<file path="config.mk">
export PLATFORM = asap7
export DESIGN_NAME = seq_div_106
export DESIGN_NICKNAME = d
export VERILOG_FILES = /design/src/rtl/div_pkg.sv /design/src/rtl/div_step.sv /design/src/rtl/seq_div_106.sv
export SDC_FILE = /design/constraint.sdc
export NUM_CORES = 1
export LEC_CHECK = 0
export ABC_AREA = 1
export BUFFER_PORTS_ARGS = -buffer_cell BUFx2_ASAP7_75t_R
export CORE_MARGIN = 1
export CORE_UTILIZATION = 51
export CORNER = TC
export DETAILED_ROUTE_END_ITERATION = 8
export GPL_TIMING_DRIVEN = 0
export PLACE_DENSITY = 0.77
export SLEW_MARGIN = 15
export SYNTH_ARGS = -nofsm -noshare
export SYNTH_HDL_FRONTEND = slang
export SYNTH_SLANG_ARGS = --single-unit
</file>
<file path="constraint.sdc">
# times in ps, capacitances in fF
create_clock -name clk -period 430 [get_ports clk]
set_input_delay 43 -clock clk [delete_from_list [all_inputs] [get_ports clk]]
set_output_delay 43 -clock clk [all_outputs]
set_load 0.5 [all_outputs]
</file>
<file path="src/rtl/div_pkg.sv">
// Shared constants and FSM state type for the sequential restoring divider.
package div_pkg;

  localparam int DEF_M = 106;
  localparam int DEF_N = 53;
  localparam int CNT_W = 7;

  typedef enum logic [1:0] {
    ST_IDLE = 2'd0,
    ST_CALC = 2'd1,
    ST_DONE = 2'd2
  } state_e;

endpackage

</file>
<file path="src/rtl/div_step.sv">
// One restoring radix-2 iteration: shift in a dividend bit, trial-subtract, select.
module div_step
  import div_pkg::*;
#(
  parameter int N = DEF_N
) (
  input  logic [N-1:0] rem,
  input  logic         din,
  input  logic [N-1:0] divisor,
  output logic [N-1:0] rem_next,
  output logic         qbit
);

  logic [N:0]   partial_s;
  logic [N-1:0] trial_s;
  logic         ge_s;

  // trial subtract; the low N bits of the difference are exact whenever partial >= divisor
  always_comb begin
    partial_s = {rem, din};
    ge_s      = (partial_s >= {1'b0, divisor});
    trial_s   = partial_s[N-1:0] - divisor;
    if (ge_s) begin
      rem_next = trial_s;
      qbit     = 1'b1;
    end else begin
      rem_next = partial_s[N-1:0];
      qbit     = 1'b0;
    end
  end

endmodule

</file>
<file path="src/rtl/seq_div_106.sv">
// Sequential unsigned divider: one quotient bit per cycle, MSB first, IDLE/CALC/DONE control.
module seq_div_106
  import div_pkg::*;
#(
  parameter int M = DEF_M,
  parameter int N = DEF_N
) (
  input  logic         clk,
  input  logic         rst,
  input  logic         in_valid,
  output logic         in_ready,
  input  logic [M-1:0] dividend,
  input  logic [N-1:0] divisor,
  output logic         out_valid,
  output logic [M-1:0] quotient,
  output logic [N-1:0] remainder,
  output logic         dz
);

  state_e           state_r;
  logic [CNT_W-1:0] cnt_r;
  logic [M-1:0]     dq_r;
  logic [N-1:0]     rem_r;
  logic [N-1:0]     dvs_r;
  logic             in_ready_r;
  logic             out_valid_r;
  logic [M-1:0]     quot_r;
  logic [N-1:0]     rem_out_r;
  logic             dz_r;
  logic [N-1:0]     rem_next_s;
  logic             qbit_s;

  div_step #(.N(N)) u_step (
    .rem      (rem_r),
    .din      (dq_r[M-1]),
    .divisor  (dvs_r),
    .rem_next (rem_next_s),
    .qbit     (qbit_s)
  );

  // control FSM plus datapath; dq_r shifts the dividend out and the quotient in
  always_ff @(posedge clk) begin
    if (rst) begin
      state_r     <= ST_IDLE;
      cnt_r       <= {CNT_W{1'b0}};
      dq_r        <= {M{1'b0}};
      rem_r       <= {N{1'b0}};
      dvs_r       <= {N{1'b0}};
      in_ready_r  <= 1'b1;
      out_valid_r <= 1'b0;
      quot_r      <= {M{1'b0}};
      rem_out_r   <= {N{1'b0}};
      dz_r        <= 1'b0;
    end else begin
      out_valid_r <= 1'b0;
      case (state_r)
        ST_IDLE: begin
          if (in_valid && in_ready_r) begin
            dq_r       <= dividend;
            dvs_r      <= divisor;
            rem_r      <= {N{1'b0}};
            cnt_r      <= CNT_W'(M - 1);
            in_ready_r <= 1'b0;
            if (divisor == {N{1'b0}}) begin
              state_r     <= ST_DONE;
              out_valid_r <= 1'b1;
              dz_r        <= 1'b1;
              quot_r      <= {M{1'b1}};
              rem_out_r   <= {N{1'b0}};
            end else begin
              state_r <= ST_CALC;
            end
          end else begin
            state_r <= ST_IDLE;
          end
        end
        ST_CALC: begin
          dq_r  <= {dq_r[M-2:0], qbit_s};
          rem_r <= rem_next_s;
          // final iteration publishes results so out_valid lines up with DONE
          if (cnt_r == {CNT_W{1'b0}}) begin
            state_r     <= ST_DONE;
            out_valid_r <= 1'b1;
            dz_r        <= 1'b0;
            quot_r      <= {dq_r[M-2:0], qbit_s};
            rem_out_r   <= rem_next_s;
          end else begin
            cnt_r <= cnt_r - {{(CNT_W-1){1'b0}}, 1'b1};
          end
        end
        ST_DONE: begin
          state_r    <= ST_IDLE;
          in_ready_r <= 1'b1;
        end
        default: begin
          state_r    <= ST_IDLE;
          in_ready_r <= 1'b1;
        end
      endcase
    end
  end

  assign in_ready  = in_ready_r;
  assign out_valid = out_valid_r;
  assign quotient  = quot_r;
  assign remainder = rem_out_r;
  assign dz        = dz_r;

endmodule

</file>
# Word-level counts from Yosys, hierarchy flattened
# Index checks and enable logic that the tools add are counted.
# Widths: inputs -> output; s select.
# classes
add_sub_neg	2
n_bitwise	1
n_mux	31
order_cmp	1
n_reduce_logical	10
shifts	0
eq_ne	5
n_div	0
multipliers	0
# ops
op	n
$mux 106	4
$pmux 106 s2	2
$mux 53	5
$pmux 53 s2	2
$ge 54x53->1	1
$logic_not 53->1	1
$sub 53x53->53	1
$mux 7	2
$pmux 7 s2	1
$mux 1	8
$ne 2x2->1 const B	4
$logic_not 7->1	1
$sub 7x1->7 const B	1
$mux 2	3
$pmux 1 s2	3
$reduce_and 2->1	3
$pmux 2 s2	1
$reduce_and 4->1	1
$reduce_and 3->1	1
$eq 2x1->1 const B	1
$logic_not 2->1	1
$reduce_bool 2->1	1
$logic_and 1x1->1	1
$not 1->1	1
# word_totals
n_memories	0
word_cells	60
output_inout_bits	162
ff_bits	383
input_bits	162
ramBits	0
mem_bits_ro	0
latch_bits	0

# Longest topological paths before layout
# Gate-level depths: netlist (run 1).
# logic_depth
ltp_word	4
mapped_depth	16
mapped_depth_nobuf	14

# Modules after synthesis
# From an unflattened synthesis (run 1), not the netlist that was laid out.
# hier_totals
cells_unflattened	3256
hier_area_um2	388.980
# modules_own_cells
module	seq_area_each_um2	n_inst	area_per_inst_um2	cells_each
seq_div_106	111.683	1	277.035	2115
div_step	0.000	1	111.945	1141

# Least setup slack after synthesis (run 1)
# No wires, ideal clock.
# synth_path
path_type	flip-flop to flip-flop
from	register dq_r[105]
to	register rem_r[0]
path_slack_ps	49.5
t_arrival_ps	359.1
path_stages_with_launch	15
path_cell_list	DFFHQNx1 NAND2x1 INVx1 FAx1 NAND3x1 AOI21x1 NAND2x2 AOI21x1 OAI21x1 OAI21x1 BUFx6f BUFx12f NOR2x2 OAI21x1 AOI21x1
# synth_via
elab_chain_cells	3
# synth_rtl
element	line	rtl
start: declaration	seq_div_106.sv:22	logic [M-1:0] dq_r;
start signal: assignment	seq_div_106.sv:46	dq_r <= {M{1'b0}};
start signal: assignment	seq_div_106.sv:59	dq_r <= dividend;
start signal: assignment	seq_div_106.sv:78	dq_r <= {dq_r[M-2:0], qbit_s};
$sub 53x53->53 or $ge 54x53->1 (tied branches)	div_step.sv:22, div_step.sv:21	
$mux 53 *	div_step.sv:23	if (ge_s) begin
$pmux 53 s2 *	seq_div_106.sv:56	case (state_r)
end signal: assignment	seq_div_106.sv:47	rem_r <= {N{1'b0}};
end signal: assignment	seq_div_106.sv:61	rem_r <= {N{1'b0}};
end signal: assignment	seq_div_106.sv:79	rem_r <= rem_next_s;
end: declaration	seq_div_106.sv:23	logic [N-1:0] rem_r;
# Every way passes the cells marked *; elsewhere a longest branch is shown, timed or not.
# A chain may end at the register's enable or synchronous reset.

# Worst setup path in the final report (run 1)
# layout_path
from	register dq_r[105]
to	register rem_out_r[39] (netlist: remainder[39])
# layout_via
elab_chain_cells	4
# layout_rtl
element	line	rtl
$sub 53x53->53 or $ge 54x53->1 (tied branches)	div_step.sv:22, div_step.sv:21	
$mux 53 *	div_step.sv:23	
$mux 53 *	seq_div_106.sv:81	if (cnt_r == {CNT_W{1'b0}}) begin
$pmux 53 s2 *	seq_div_106.sv:56	
end signal: assignment	seq_div_106.sv:52	rem_out_r <= {N{1'b0}};
end signal: assignment	seq_div_106.sv:69	rem_out_r <= {N{1'b0}};
end signal: assignment	seq_div_106.sv:86	rem_out_r <= rem_next_s;
end: declaration	seq_div_106.sv:28	logic [N-1:0] rem_out_r;
# Every way passes the cells marked *; elsewhere a longest branch is shown, timed or not. The select of a mux whose other input is x is not followed.

==> results of run 1 <==
[critical path, delay by kind of cell (launching register included)]
kind	cells	cell delay, ps
buffers and inverters	3	79
flip-flops	1	71
AO/OA/AOI/OAI	6	123
adder cells (fa/ha/maj)	1	36
AND/OR/NAND/NOR	4	79
[logic make-up after synthesis]
family	after synthesis	share of synthesized area
AO/OA/AOI/OAI	1023	0.315
XOR/XNOR	111	0.0501
adder cells (fa/ha/maj)	1	0.000567
buffers and inverters	650	0.106
flip-flops	383	0.310
AND/OR/NAND/NOR	791	0.218
[cells in the final DEF (no fill, tap or decap), drive strengths merged, types with 24 or more instances in the layout]
cell | Yosys | layout
OR3 | 47 | 47
NOR2 | 254 | 254
DFFHQN | 383 | 383
INV | 461 | 464
XNOR2 | 50 | 50
XOR2 | 61 | 61
OA21 | 280 | 280
AO21 | 69 | 69
AND4 | 43 | 43
NAND2 | 276 | 276
OAI21 | 266 | 266
AND2 | 126 | 126
AOI21 | 339 | 339
BUF | 189 | 832
OA211 | 65 | 65
NAND3 | 24 | 24
[state kept, by name, indices dropped and copies added, names as in the netlist]
signal and count:
cnt_r 7, dq_r 106, dvs_r 53, dz 1
in_ready 1, out_valid 1, quotient 106, rem_r 53
remainder 53, state_r 2
[area by class of cell]
class / instances / share of cell area
Buffer: 189 / 0.0420
Multi-Input combinational cell: 1926 / 0.498
Clock inverter: 6 / 0.00328
Tap cell: 246 / 0.0170
Timing Repair Buffer: 608 / 0.105
Inverter: 461 / 0.0482
Clock buffer: 35 / 0.0214
Sequential cell: 383 / 0.265
[per-layer routing]
layer  track usage  wire length [um]  up-vias
M7               0                 0        -
M5          0.0182               199        0
M3           0.269              4400     1327
M2           0.292              3280    14636
M1               -                 -    10767
M4          0.0364               933      205
M6               0                 0        0
[cell usage after synthesis, types with 12 or more instances]
cell        n
DFFHQNx1  383
BUFx6f     18
OAI21x1   266
AND4x1     43
OA211x2    65
NOR2x1    163
BUFx3      14
XOR2x2     58
OA21x2    280
OR3x1      47
INVx1     451
AO21x1     69
XNOR2x2    38
NAND3x1    24
NAND2x2    23
NOR2x2     91
AOI21x1   339
XNOR2x1    12
NAND2x1   253
BUFx2     138
AND2x2    126
[what timing repair did]
| item | CTS | global route |
|---|---|---|
| gates resized for setup | 1 | 1 |
| pin swaps | 0 | 3 |
| setup buffers | 0 | 4 |
| hold endpoints to repair | 158 | 10 |
| hold buffers | 272 | 10 |
| setup endpoints to repair | 12 | 97 |
[report_power, final]
group | total (mW) | internal, mW | switching, mW
Sequential | 1.55 | 1.41 | 0.139
Clock | 0.854 | 0.450 | 0.404
Combinational | 3.46 | 1.39 | 2.08
Total | 5.86 | 3.24 | 2.62
[how the worst max path moves through the flow]
stage	cells past startpoint	startpoint	end	slack (ps)
floorplan	14	dq_r[105]$_SDFFE_PP0P_	rem_r[0]$_SDFFE_PP0P_	50
global placement	14	dq_r[105]$_SDFFE_PP0P_	remainder[39]$_SDFFE_PP0P_	1
detailed placement	14	dq_r[105]$_SDFFE_PP0P_	remainder[39]$_SDFFE_PP0P_	-3
CTS	14	dq_r[105]$_SDFFE_PP0P_	remainder[39]$_SDFFE_PP0P_	0.9
global route	12	rem_r[7]$_SDFFE_PP0P_	remainder[39]$_SDFFE_PP0P_	3
finish	14	dq_r[105]$_SDFFE_PP0P_	remainder[39]$_SDFFE_PP0P_	11
[stage by stage]
step / setup TNS (ps) / cells / utilization / instance area [um^2] / hold slack (ps)
floorplan: 0 / 2959 / - / 360 / 50.0
global placement: 0 / 3527 / 0.557 / 391 / 58.0
CTS: 0 / 3840 / 0.600 / 421 / 0.0566
finish: 0 / 3854 / 0.602 / 422 / 4.59
detailed placement: -20.0 / 3527 / 0.557 / 391 / 57.4
global route: 0 / 3854 / 0.602 / 422 / 0.228
==> results.py, run 1 <==
metrics = {
    "status": {
        "outcome": "finished clean",
    },
    "pwr": {
        "p_leak_nw": 367,
        "power_mw": 5.86,
        "ir_drop_uv": 9330,
        "power_density_nw_per_um2": 13900,
    },
    "yosys": {
        "seq_area_frac_synth": 0.310,
        "syn_nets": 3122,
        "ys.flop_type": "DFFHQNx1",
        "ys_warn_count": 1,
        "syn_avg_cell_area_um2": 0.122,
        "synth_area_leaders": "DFFHQNx1 (31%), AOI21x1 (11%), OAI21x1 (8.6%), OA21x2 (7.9%), NAND2x1 (6.1%)",
        "yosysTopAreaCell": "DFFHQNx1",
        "ys_seq_elements": 383,
        "yosys.area.top_type_share": 0.310,
        "synthesis.area_um2": 360,
        "synth_async_sr_flop_share": 0,
        "synth_cells": 2959,
        "synth.distinct_cells": 35,
    },
    "global_routing": {
        "grt_pass1_vias": 25225,
        "grtUsageTotal": 0.127,
        "grt_max_degree": 24,
        "overflow": 0,
        "grt_pass1_wl_um": 13500,
    },
    "setup_path": {
        "reg2reg_to": "remainder[39]$_SDFFE_PP0P_",
        "worstPathArrival_ps": 505,
        "max_stage_delay_ps": 71,
        "reg2reg_slack_ps": 11,
        "r2r-start": "dq_r[105]$_SDFFE_PP0P_",
        "end_kind": "flop",
        "critPathKind": "reg -> reg",
        "cp_slowest_cell": "DFFHQNx2",
        "crit_fanout": 10,
        "start_kind": "flop",
        "crit_chain": "NAND2x2 -> INVx1 -> FAx1 -> NAND3x1 -> AOI21x1 -> NAND2x2 -> AOI21x1 -> OAI21x1 -> OAI21x1 -> BUFx6f -> BUFx12f -> NOR2x2 -> OAI21x1 -> AOI21x1",
        "crit_required_ps": 516,
        "reg2reg_depth": 14,
    },
    "detailed_routing": {
        "drt-total-wl_um": 8810,
        "via_per_inst": 6.99,
        "post_drt_wl_per_cell_um": 2.29,
        "drt-initial-drc-count": 312,
        "ant_nets": 0,
        "vias": 26935,
        "drc": 0,
        "drt-pass1-iter-count": 4,
    },
    "flow_run": {
        "cap_viol_max_count": 0,
    },
    "timing": {
        "skew_ps": 12.7,
        "relSlewSlack": 0.543,
        "grt_setup_unrepaired": "false",
        "finalSetupViolCount": 0,
        "worst_pin_slew_ps": 146,
        "hold_viol": 0,
        "period_needed_ps": 419,
        "layout_setup_ws_ps": 11.2,
        "slew_violations": 0,
        "period_share": 0.974,
        "fmax_mhz": 2390,
    },
    "clock_tree": {
        "cts_buffers": 23,
        "htree_levels": 1,
        "cts_tree": "built",
        "clkSlewWorstSetupHoldPaths_ps": 19,
        "cts_buffer_depth": 3,
        "clock_latency_ps": 102,
        "cts_num_sinks": 383,
        "clockRootBuffer": "BUFx8",
    },
    "layout": {
        "multiInputGateArea_um2": 210,
        "num_antenna_cells": 0,
        "drive_gt1_frac": 0.425,
        "fillers": 3810,
        "nNetsFinal": 3755,
        "ff_latch_area_um2": 112,
        "area_delta_synth_final_pct": 17.2,
    },
    "min_path": {
        "whs_path_depth": 5,
        "min-delay-start": "divisor[49]",
        "hold_class": "in -> reg",
        "worstHoldEndpoint": "dvs_r[49]$_SDFFE_PP0P_",
    },
    "placement": {
        "portBuffers": 322,
        "place_hpwl_um": 6990,
        "dpl_worst_slack_ps": -2.57,
        "place.gp.congestion": 0.619,
    },
    "die": {
        "initial_core_util": 0.513,
        "core_area_um2": 702,
        "ios": 324,
        "die_w_um": 28.6,
        "num_rows": 98,
        "die_area_um2": 816,
        "fp.dieH_um": 28.6,
    },
}
No activity file was read; power rests on OpenSTA's default activity.
==> run 2, diff against run 1 <==
--- a/config.mk
+++ b/config.mk
@@ -7,13 +7,15 @@
 export LEC_CHECK = 0
 export ABC_AREA = 1
 export BUFFER_PORTS_ARGS = -buffer_cell BUFx2_ASAP7_75t_R
-export CORE_MARGIN = 1
+export CORE_MARGIN = 1.5
 export CORE_UTILIZATION = 51
 export CORNER = TC
 export DETAILED_ROUTE_END_ITERATION = 8
 export GPL_TIMING_DRIVEN = 0
-export PLACE_DENSITY = 0.77
+export PLACE_DENSITY = 0.76
 export SLEW_MARGIN = 15
 export SYNTH_ARGS = -nofsm -noshare
 export SYNTH_HDL_FRONTEND = slang
+export SYNTH_HIERARCHICAL = 1
+export SYNTH_MINIMUM_KEEP_SIZE = 0
 export SYNTH_SLANG_ARGS = --single-unit
==> run 2 against run 1 <==
Against the previous run:
- the run now ends with negative setup slack unresolved
- via count grew 12%
- final area grew 9.8%
- core utilization grew 1.4 points
- power shrank 42%
- routed wire length grew 11%
==> results.py, run 2 <==
metrics = {
    "status": {
        "outcome": "finished, violations left",
        "violations": "negative setup slack",
    },
    "global_routing": {
        "grt_max_degree": 23,
        "overflow": 0,
        "grt_pass1_wl_um": 14800,
        "grt_pass1_vias": 27774,
        "grtUsageTotal": 0.123,
    },
    "die": {
        "ios": 324,
        "num_rows": 101,
        "fp.dieH_um": 30.6,
        "initial_core_util": 0.517,
        "die_area_um2": 937,
        "die_w_um": 30.6,
        "core_area_um2": 752,
    },
    "yosys": {
        "ys.flop_type": "DFFHQNx1",
        "synth_cells": 3256,
        "ys_seq_elements": 383,
        "syn_nets": 3419,
        "yosysMostFrequentCell": "INVx1",
        "synth.distinct_cells": 31,
        "yosysTopAreaCell": "DFFHQNx1",
        "yosys.area.top_type_share": 0.287,
        "syn_avg_cell_area_um2": 0.119,
        "ys_warn_count": 33,
        "synth_area_leaders": "DFFHQNx1 (29%), AOI21x1 (9.9%), NAND2x1 (9.5%), OAI21x1 (9.2%), NAND3x1 (7.3%)",
        "seq_area_frac_synth": 0.287,
        "synth_async_sr_flop_share": 0,
        "synthesis.area_um2": 389,
        "ys_top_cells_by_count": "INVx1 (499), NAND2x1 (423), DFFHQNx1 (383)",
    },
    "timing": {
        "layout_setup_ws_ps": -5.13,
        "period_needed_ps": 435,
        "relSlewSlack": 0.534,
        "hold_viol": 0,
        "worst_pin_slew_ps": 149,
        "finalSetupViolCount": 14,
        "fmax_mhz": 2300,
        "period_share": 1.01,
        "skew_ps": 12.7,
        "slew_violations": 0,
        "grt_setup_unrepaired": "true",
    },
    "setup_path": {
        "reg2reg_to": "rem_r[36]$_SDFFE_PP0P_",
        "end_kind": "flop",
        "reg2reg_depth": 17,
        "cp-startpoint": "rem_r[26]$_SDFFE_PP0P_",
        "endpoint": "rem_r[36]$_SDFFE_PP0P_",
        "max_stage_delay_ps": 51,
        "start_kind": "flop",
        "cp_slowest_cell": "DFFHQNx1",
        "critPathKind": "reg -> reg",
        "worstPathArrival_ps": 523,
        "reg2reg_slack_ps": -5,
        "cp_common_cell": "AOI21x1",
        "crit_required_ps": 518,
        "crit_fanout": 6,
        "r2r-start": "rem_r[26]$_SDFFE_PP0P_",
        "crit_chain": "INVx1 -> BUFx6f -> XOR2x2 -> NOR2x2 -> NAND2x2 -> INVx1 -> AOI21x1 -> OAI21x1 -> AOI21x1 -> OAI21x1 -> BUFx6f -> BUFx12f -> BUFx4f -> AOI21x1 -> AND3x1 -> AO21x1 -> AND2x2",
    },
    "layout": {
        "fillers": 4019,
        "area_delta_synth_final_pct": 19.1,
        "postLayoutCoreUtil": 0.616,
        "mostFrequentLayoutCells": "BUFx2 (778), NAND2x1 (415), INVx1 (411)",
        "stdcell_count": 4275,
        "ff_latch_area_um2": 112,
        "num_antenna_cells": 0,
        "final_common_cell": "BUFx2",
        "nNetsFinal": 4169,
        "drive_gt1_frac": 0.383,
        "multiInputGateArea_um2": 238,
    },
    "pwr": {
        "power_mw": 3.43,
        "power_density_nw_per_um2": 7400,
        "ir_drop_uv": 4060,
        "p_leak_nw": 461,
    },
    "detailed_routing": {
        "drt-initial-drc-count": 432,
        "drc": 0,
        "drt-total-wl_um": 9820,
        "vias": 30035,
        "ant_nets": 0,
        "drt-pass1-iter-count": 4,
        "post_drt_wl_per_cell_um": 2.30,
        "via_per_inst": 7.03,
    },
    "placement": {
        "place_hpwl_um": 7730,
        "dpl_worst_slack_ps": -44.0,
        "place.gp.congestion": 0.611,
        "portBuffers": 322,
        "placed_cells": 3831,
    },
    "clock_tree": {
        "cts_buffer_depth": 3,
        "cts_num_sinks": 383,
        "clockRootBuffer": "BUFx8",
        "clock_latency_ps": 103,
        "cts_buffers": 23,
        "clkSlewWorstSetupHoldPaths_ps": 20,
        "htree_levels": 1,
        "cts_tree": "built",
    },
    "min_path": {
        "hold_class": "in -> reg",
        "whs_path_depth": 4,
    },
    "flow_run": {
        "cap_viol_max_count": 0,
    },
}
## run 2: power by group
group | leakage [nW] | switching, mW | internal (mW)
registers | 85.3 | 0.0672 | 1.24
logic | 362 | 0.758 | 0.561
clock network | 13.6 | 0.397 | 0.406
## run 2: worst max-delay path, delay by kind of cell (launching register included)
| family | cells | cell delay, ps |
|---|---|---|
| DFF | 1 | 51 |
| xor gates and xnor gates | 1 | 39 |
| and+or+nand+nor | 4 | 90 |
| buffers and inverters | 6 | 127 |
| AOI/OAI and AO/OA | 6 | 103 |
## run 2: through the flow
stage	cell area (um^2)	hold WS [ps]	TNS, ps
2_1_floorplan	389	51.4	0
3_3_place_gp	420	52.8	-3601
3_5_place_dp	420	53.1	-3735
6_report	463	4.72	-26.7
5_1_grt	463	0.211	-567
4_1_cts	457	0.0178	0
## run 2: worst min-delay path by stage
stage | startpoint | end | slack (ps)
after floorplan | cnt_r[5]$_SDFFE_PP0P_ | cnt_r[5]$_SDFFE_PP0P_ | 51
after global placement | cnt_r[5]$_SDFFE_PP0P_ | cnt_r[5]$_SDFFE_PP0P_ | 53
after detailed placement | cnt_r[5]$_SDFFE_PP0P_ | cnt_r[5]$_SDFFE_PP0P_ | 53
after CTS | dividend[68] | dq_r[68]$_SDFFE_PP0P_ | 0.02
after global routing | divisor[52] | dvs_r[52]$_SDFFE_PP0P_ | 0.2
final | dividend[2] | dq_r[2]$_SDFFE_PP0P_ | 5
## run 2: cell families (layout without fill, tap and decap cells)
kind of cell / Yosys count / count (layout) / synth area share
AOI/OAI and AO/OA: 953 / 953 / 0.274
xor gates and xnor gates: 121 / 121 / 0.0502
adders and majority gates: 1 / 1 / 0.000525
buffers and inverters: 707 / 1473 / 0.104
DFF: 383 / 383 / 0.287
and+or+nand+nor: 1091 / 1091 / 0.284
## run 2: final cells by class
| cell class | instances | share of cell area |
|---|---|---|
| multi-input cells | 2166 | 0.514 |
| flip-flops and latches | 383 | 0.241 |
| repair buffers | 725 | 0.119 |
| well taps | 253 | 0.0159 |
| clock buffers | 35 | 0.0179 |
| inverters | 505 | 0.0507 |
| plain buffers | 202 | 0.0398 |
| clock inverters | 6 | 0.00239 |
## run 2: what timing repair did
action,4_1_cts,5_1_grt
gates resized for setup,78,39
hold buffers,282,13
endpoints found under the hold margin,167,13
setup endpoints to repair,108,106
cloned,2,1
setup buffers,58,47
pin swaps,46,42
## run 2: layer usage
layer / up-vias / wire [um] / track usage
M1: 11944 / - / -
M2: 16223 / 3580 / 0.276
M3: 1650 / 4780 / 0.257
M4: 216 / 1170 / 0.0432
M5: 2 / 282 / 0.0196
M6: 0 / 0 / 0
M7: - / 0 / 0
